[config.mk]
export PLATFORM = ihp-sg13g2
export DESIGN_NAME = uart_echo_responder_flat
export DESIGN_NICKNAME = d
export VERILOG_FILES = /design/src/rtl/uart_pkg.sv /design/src/rtl/uart_echo_responder_if.sv /design/src/rtl/uart_byte_fifo.sv /design/src/rtl/uart_echo_responder.sv /design/src/flat_wrapper.sv
export SDC_FILE = /design/constraint.sdc
export NUM_CORES = 1
export LEC_CHECK = 0
export BUFFER_PORTS_ARGS = -buffer_cell sg13g2_buf_2
export CAP_MARGIN = 10
export CORE_ASPECT_RATIO = 0.9
export CORE_UTILIZATION = 47
export DETAILED_ROUTE_END_ITERATION = 6
export PLACE_DENSITY_LB_ADDON = 0.12
export SYNTH_ARGS = -nofsm -noshare
export SYNTH_HDL_FRONTEND = slang
export SYNTH_SLANG_ARGS = --single-unit
[constraint.sdc]
create_clock -name clk -period 1.6 [get_ports clk]
set_input_delay 0.08 -clock clk [delete_from_list [all_inputs] [get_ports clk]]
set_output_delay 0.08 -clock clk [all_outputs]
set_load 0.05 [all_outputs]
[src/rtl/uart_pkg.sv]
// Shared UART byte-path definitions: ASCII constants, byte type and a ceil-log2 helper.
package uart_pkg;

    typedef logic [7:0] byte_t;

    localparam byte_t ASCII_CR    = 8'h0D;
    localparam byte_t ASCII_LF    = 8'h0A;
    localparam byte_t ASCII_QMARK = 8'h3F;

    function automatic int unsigned clog2(input int unsigned value);
        int unsigned result;
        int unsigned v;
        result = 0;
        v      = (value > 0) ? value - 1 : 0;
        while (v > 0) begin
            result++;
            v = v >> 1;
        end
        return result;
    endfunction

endpackage

[src/rtl/uart_echo_responder_if.sv]
// Byte-stream valid/ready channel with per-byte error qualifiers, as produced by uart_rx.
interface uart_echo_responder_if;

    logic       valid;
    logic       ready;
    logic [7:0] data;
    logic       parity_err;
    logic       frame_err;

    modport master (
        output valid,
        output data,
        output parity_err,
        output frame_err,
        input  ready
    );

    modport slave (
        input  valid,
        input  data,
        input  parity_err,
        input  frame_err,
        output ready
    );

endinterface

[src/rtl/uart_byte_fifo.sv]
// DEPTH x 8 show-ahead FIFO with two write ports (second write lands after the first) and one pop.
module uart_byte_fifo
    import uart_pkg::*;
#(
    parameter int unsigned DEPTH = 8,
    localparam int unsigned AW   = clog2(DEPTH),
    localparam int unsigned CW   = AW + 1
) (
    input  logic          clk,
    input  logic          reset_n,
    input  logic          i_push0,
    input  logic          i_push1,
    input  byte_t         i_data0,
    input  byte_t         i_data1,
    input  logic          i_pop,
    output byte_t         o_head,
    output logic [CW-1:0] o_count
);

    byte_t         r_mem [DEPTH];
    logic [AW-1:0] r_wr_ptr;
    logic [AW-1:0] r_rd_ptr;
    logic [CW-1:0] r_count;
    logic [AW-1:0] w_wr_ptr1;

    assign w_wr_ptr1 = r_wr_ptr + AW'(1);

    // i_push1 is only meaningful together with i_push0; it fills the slot after i_data0.
    always_ff @(posedge clk) begin
        if (i_push0) r_mem[r_wr_ptr]  <= i_data0;
        if (i_push1) r_mem[w_wr_ptr1] <= i_data1;
    end

    always_ff @(posedge clk or negedge reset_n) begin
        if (!reset_n) begin
            r_wr_ptr <= '0;
            r_rd_ptr <= '0;
            r_count  <= '0;
        end else begin
            r_wr_ptr <= r_wr_ptr + AW'(i_push0) + AW'(i_push1);
            r_rd_ptr <= r_rd_ptr + AW'(i_pop);
            r_count  <= r_count + CW'(i_push0) + CW'(i_push1) - CW'(i_pop);
        end
    end

    assign o_head  = r_mem[r_rd_ptr];
    assign o_count = r_count;

endmodule

[src/rtl/uart_echo_responder.sv]
// Far-end echo responder: buffers uart_rx bytes, substitutes errored bytes, expands CR, re-emits to uart_tx.
module uart_echo_responder
    import uart_pkg::*;
#(
    parameter int unsigned DEPTH      = 8,
    parameter byte_t       ERR_CHAR   = ASCII_QMARK,
    parameter bit          CR_TO_CRLF = 1'b1,
    parameter int unsigned CNT_W      = 16
) (
    input  logic                 clk,
    input  logic                 reset_n,
    input  logic                 echo_en,
    uart_echo_responder_if.slave  rx,
    uart_echo_responder_if.master tx,
    output logic [CNT_W-1:0]     rx_count,
    output logic [CNT_W-1:0]     err_count,
    output logic                 overflow
);

    localparam int unsigned     CW        = clog2(DEPTH) + 1;
    localparam int unsigned     SW        = clog2(2 * DEPTH) + 1;
    localparam logic [CW-1:0]   DEPTH_C   = CW'(DEPTH);
    localparam logic [CW-1:0]   NEED_C    = CR_TO_CRLF ? CW'(2) : CW'(1);
    localparam logic [SW-1:0]   STALL_LIM = SW'(2 * DEPTH);

    logic             r_rx_ready;
    logic             r_tx_valid;
    byte_t            r_tx_data;
    logic [CNT_W-1:0] r_rx_count;
    logic [CNT_W-1:0] r_err_count;
    logic [SW-1:0]    r_stall;
    logic             r_overflow;

    logic             w_accept;
    logic             w_err;
    byte_t            w_byte;
    logic             w_push0;
    logic             w_push1;
    logic             w_load;
    byte_t            w_head;
    logic [CW-1:0]    w_count;
    logic [CW-1:0]    w_count_next;
    logic [CW-1:0]    w_free;
    logic [SW-1:0]    w_stall_next;

    uart_byte_fifo #(
        .DEPTH (DEPTH)
    ) u_fifo (
        .clk     (clk),
        .reset_n (reset_n),
        .i_push0 (w_push0),
        .i_push1 (w_push1),
        .i_data0 (w_byte),
        .i_data1 (ASCII_LF),
        .i_pop   (w_load),
        .o_head  (w_head),
        .o_count (w_count)
    );

    // The tx register is the output slot: it reloads from the FIFO head whenever it is empty or being consumed.
    always_comb begin
        w_accept     = rx.valid && r_rx_ready;
        w_err        = rx.parity_err || rx.frame_err;
        w_byte       = w_err ? ERR_CHAR : rx.data;
        w_push0      = w_accept && echo_en;
        w_push1      = w_push0 && CR_TO_CRLF && (w_byte == ASCII_CR);
        w_load       = (w_count != '0) && (!r_tx_valid || tx.ready);
        w_count_next = w_count + CW'(w_push0) + CW'(w_push1) - CW'(w_load);
        w_free       = DEPTH_C - w_count_next;
        w_stall_next = '0;
        if (rx.valid && !r_rx_ready)
            w_stall_next = (r_stall == STALL_LIM) ? r_stall : r_stall + SW'(1);
    end

    always_ff @(posedge clk or negedge reset_n) begin
        if (!reset_n) begin
            r_rx_ready  <= 1'b0;
            r_tx_valid  <= 1'b0;
            r_tx_data   <= '0;
            r_rx_count  <= '0;
            r_err_count <= '0;
            r_stall     <= '0;
            r_overflow  <= 1'b0;
        end else begin
            r_rx_ready <= (w_free >= NEED_C);
            if (w_load) begin
                r_tx_valid <= 1'b1;
                r_tx_data  <= w_head;
            end else if (tx.ready) begin
                r_tx_valid <= 1'b0;
            end
            r_stall <= w_stall_next;
            if (w_stall_next == STALL_LIM) r_overflow <= 1'b1;
            if (w_accept) begin
                if (r_rx_count != '1)           r_rx_count  <= r_rx_count + CNT_W'(1);
                if (w_err && r_err_count != '1) r_err_count <= r_err_count + CNT_W'(1);
            end
        end
    end

    assign rx.ready      = r_rx_ready;
    assign tx.valid      = r_tx_valid;
    assign tx.data       = r_tx_data;
    assign tx.parity_err = 1'b0;
    assign tx.frame_err  = 1'b0;
    assign rx_count      = r_rx_count;
    assign err_count     = r_err_count;
    assign overflow      = r_overflow;

endmodule
[src/flat_wrapper.sv]
// flat-port wrapper written by rule: the top's interface ports become plain ports
module uart_echo_responder_flat import uart_pkg::*;
#(
    parameter int unsigned DEPTH      = 8,
    parameter byte_t       ERR_CHAR   = ASCII_QMARK,
    parameter bit          CR_TO_CRLF = 1'b1,
    parameter int unsigned CNT_W      = 16
)
  (clk, reset_n, echo_en, rx_count, err_count, overflow, rx_valid, rx_data, rx_parity_err, rx_frame_err, rx_ready, tx_valid, tx_data, tx_parity_err, tx_frame_err, tx_ready);
  uart_echo_responder_if rx_i ();
  uart_echo_responder_if tx_i ();
  input  logic clk;
  input  logic reset_n;
  input  logic echo_en;
  output logic [CNT_W-1:0] rx_count;
  output logic [CNT_W-1:0] err_count;
  output logic overflow;
  input wire logic [$bits(rx_i.valid)-1:0] rx_valid;
  input wire logic [$bits(rx_i.data)-1:0] rx_data;
  input wire logic [$bits(rx_i.parity_err)-1:0] rx_parity_err;
  input wire logic [$bits(rx_i.frame_err)-1:0] rx_frame_err;
  output wire logic [$bits(rx_i.ready)-1:0] rx_ready;
  output wire logic [$bits(tx_i.valid)-1:0] tx_valid;
  output wire logic [$bits(tx_i.data)-1:0] tx_data;
  output wire logic [$bits(tx_i.parity_err)-1:0] tx_parity_err;
  output wire logic [$bits(tx_i.frame_err)-1:0] tx_frame_err;
  input wire logic [$bits(tx_i.ready)-1:0] tx_ready;
  assign rx_i.valid = rx_valid;
  assign rx_i.data = rx_data;
  assign rx_i.parity_err = rx_parity_err;
  assign rx_i.frame_err = rx_frame_err;
  assign rx_ready = rx_i.ready;
  assign tx_valid = tx_i.valid;
  assign tx_data = tx_i.data;
  assign tx_parity_err = tx_i.parity_err;
  assign tx_frame_err = tx_i.frame_err;
  assign tx_i.ready = tx_ready;
  uart_echo_responder #(.DEPTH(DEPTH), .ERR_CHAR(ERR_CHAR), .CR_TO_CRLF(CR_TO_CRLF), .CNT_W(CNT_W)) u_core (.clk(clk), .reset_n(reset_n), .echo_en(echo_en), .rx(rx_i), .tx(tx_i), .rx_count(rx_count), .err_count(err_count), .overflow(overflow));
endmodule
==> impl_results.md <==
- Final WL: 20710 µm
- Fin crit period: 1.415 ns
- Post-Syn Area: 10940 µm²
- Avg WL per Cell: 25.86 µm
- Reg area: 5977 µm²
- Yosys top cell by area: dfrbpq_1
- Num CTS Buffers: 49
- FF+latch count, synth: 122
- Setup Skew: 0.007834 ns
- Startpoint Class: flop
- VDD IR-drop max: 15.12 mV
- Hold Path Stages: 3
- Hold Slack: 0.04177 ns
- Post-Syn Instances: 602
- Multi-input gate area: 4520 µm²
- Reg2Reg Setup Slack: 0.19 ns
- Final ANT Viol Nets: 0
- Ys flop type: dfrbpq_1
- Max-fanout violation count: 1
- Critical path class: flop to flop
- Area grow syn2layout: 24.06%
- Initial Utilization: 48.80%
- Detailed Route Iter0 Violations: 217
- Die W: 195.8 µm
- Final core utilization: 60.54%
- Syn avg cell area: 18.18 µm²
- Detailed-route vias per instance: 5.969
- Register area share after synthesis: 54.62%
- Htree depth: 5
- GPL Wtd Cong: 0.5022
- Placed cell area: 12010 µm²
- FILL cells: 1145
- Share of layout cells above drive strength 1: 14.36%
- R2R depth: 7
- Hold Violations, Final: 0
- P_leak: 643.5 nW
- Distinct cells, synth: 35
- R2r startpoint: u_core.u_fifo.o_count[2]
- Ports: 60
- R2r endpoint: u_core.rx.ready
- Die ar.: 35200 µm²
- Setup Viol. Count Final: 0
- CTS root buf: buf_8
- CTS tree: done
- Clock Path Buffers: 3
- Grt total ovfl: 0
- 1st-pass router iterations: 4
- Yosys warnings: 1
- Residual DRC: 0
- Tightest Pin Transition: 0.4154 ns
- Finished Cell Area: 13580 µm²
- Die Ht: 179.8 µm
- Fmax: 0.7069 GHz
- Status: finished with violations
- Post-synth top area share: 54.62%
- Setup bufs post-CTS: 0
- Core Area: 22420 µm²
- DPL Wire Length: 15550 µm
- Hold_sp: tx_ready
- Commonest non-fill, non-tap cell in the layout: nor2_1
- Worst slew margin: 83.43%
- WHS Endpoint: u_core.tx.valid
- Antenna cell count: 0
- GR Util All Layers: 8.205%
- Worst Path Max Fanout: 7
- Most frequent cells in the layout: nor2_1, dfrbpq_1, tiehi
- Vias in the first global route: 4828
- Initial antenna violation count: 0
- Clk pin slew, worst setup/hold paths: 0.02 ns
- PwrDens: 970.5 nW/µm²
- Final Max Slew Viols: 0
- Pin count of the biggest net entering global routing: 17
- Clock Latency Late Sink: 0.37 ns
- Worst EP arrival: 1.66 ns
- CP Capture Type: flop
- Row count: 37
- Failing checks: max-fanout violations
- Fin nets: 812
- TAP cells: 0
- Routed via count: 4781
- Synth area leaders: dfrbpq_1, nor2_1, mux4_1
- First-pass GRT wire length: 32850 µm
- Worst Path Required: 1.84 ns
- RSZ-0062 raised after global routing: no
- Hold crit path type: input port to flop
- Clk sinks: 122
- Max cap viols: 0
- Final period util: 88.41%
- I/O Buffers: 57
- Setup TNS: 0 ns
## flip-flops by register name, summed over array words and instances (netlist names)
name and cells:
u_core.r_stall 5, u_core.tx.data 8, u_core.rx.ready 1, u_core.u_fifo.r_rd_ptr 3, u_core.tx.valid 1, u_core.err_count 16
u_core.u_fifo.r_mem 64, u_core.rx_count 16, u_core.overflow 1, u_core.u_fifo.o_count 4, u_core.u_fifo.r_wr_ptr 3
## timing repair
| action | in CTS | in global routing |
|---|---|---|
| hold endpoints to repair | 9 | 0 |
| hold buffers | 2 | 0 |
| resized for setup | 0 | 0 |
## power by group
part           switching [mW]  internal [mW]
sequential              0.570           5.66
clock                    1.17           2.97
combinational            1.48           1.32
total                    3.22           9.95
## kinds of logic (layout without fill, tap and decap cells)
group                     after synthesis  after routing  synth area share, %
muxes                                  19             19                6.069
and+or+nand+nor                       271            271                20.48
other                                   2             66               0.1326
buffers and inverters                  49            184                3.946
DFF                                   122            122                54.62
xor gates and xnor gates               39             39                5.173
AOI/OAI and AO/OA                     100            100                9.583
## synth_stat cells (all sizes together) (9+ instances only)
master and n:
nor3 11, a21oi 54, o21ai 18, xor2 13, nand3 28, buf 40, nand2b 24, inv 9
xnor2 26, a221oi 24, mux4 16, nor2 128, dfrbpq 122, nor2b 12, nand2 39
## critical path, cell delays in order (launching register included)
cell	delay, ns
dfrbpq_1	0.23
or4_1	0.28
a22oi_1	0.09
o21ai_1	0.13
and4_1	0.13
or4_1	0.21
or2_1	0.12
mux2_1	0.11
## final cells by class
class                      count  share of cell area (%)
sequential                   122                   44.03
timing repair buffer         120                   7.458
multi-input combinational    429                   33.29
clock buffer                  49                   11.08
tie                           66                   3.528
inverter                       9                  0.3742
clock inverter                 6                  0.2406
## metal layers
| metal | routed length (µm) | global-route usage [%] | share of wire (%) | vias to the layer above |
|---|---|---|---|---|
| Metal1 | - | - | - | 2530 |
| Metal2 | 11190 | 20.87 | 54 | 2179 |
| Metal3 | 9234 | 12.93 | 45 | 70 |
| Metal4 | 281 | 0.05237 | 1.4 | 2 |
| Metal5 | 1 | 0 | 0.0048 | - |
## worst max path at each step
stage / end / depth (start not counted) / slack, ns / start
after CTS: u_core.u_fifo.r_mem[0][2] / 6 / 0.19 / u_core.rx.ready
after global placement: u_core.rx.ready / 7 / 0.24 / u_core.u_fifo.o_count[2]
after detailed placement: u_core.rx.ready / 7 / 0.19 / u_core.u_fifo.o_count[1]
after floorplan: u_core.rx.ready / 8 / 0.26 / u_core.tx.valid
after global routing: u_core.u_fifo.r_mem[0][2] / 6 / 0.05 / u_core.rx.ready
final: u_core.rx.ready / 7 / 0.19 / u_core.u_fifo.o_count[2]
## metrics by stage
stage	instances	setup slack, ns	total power, mW
floorplan	666	0.2585	8.314
global placement	744	0.2355	8.981
detailed placement	744	0.1944	9.067
CTS	801	0.1905	13.23
global route	801	0.05242	13.73
finish	801	0.1854	13.18
(Power assumes the default switching activity.)
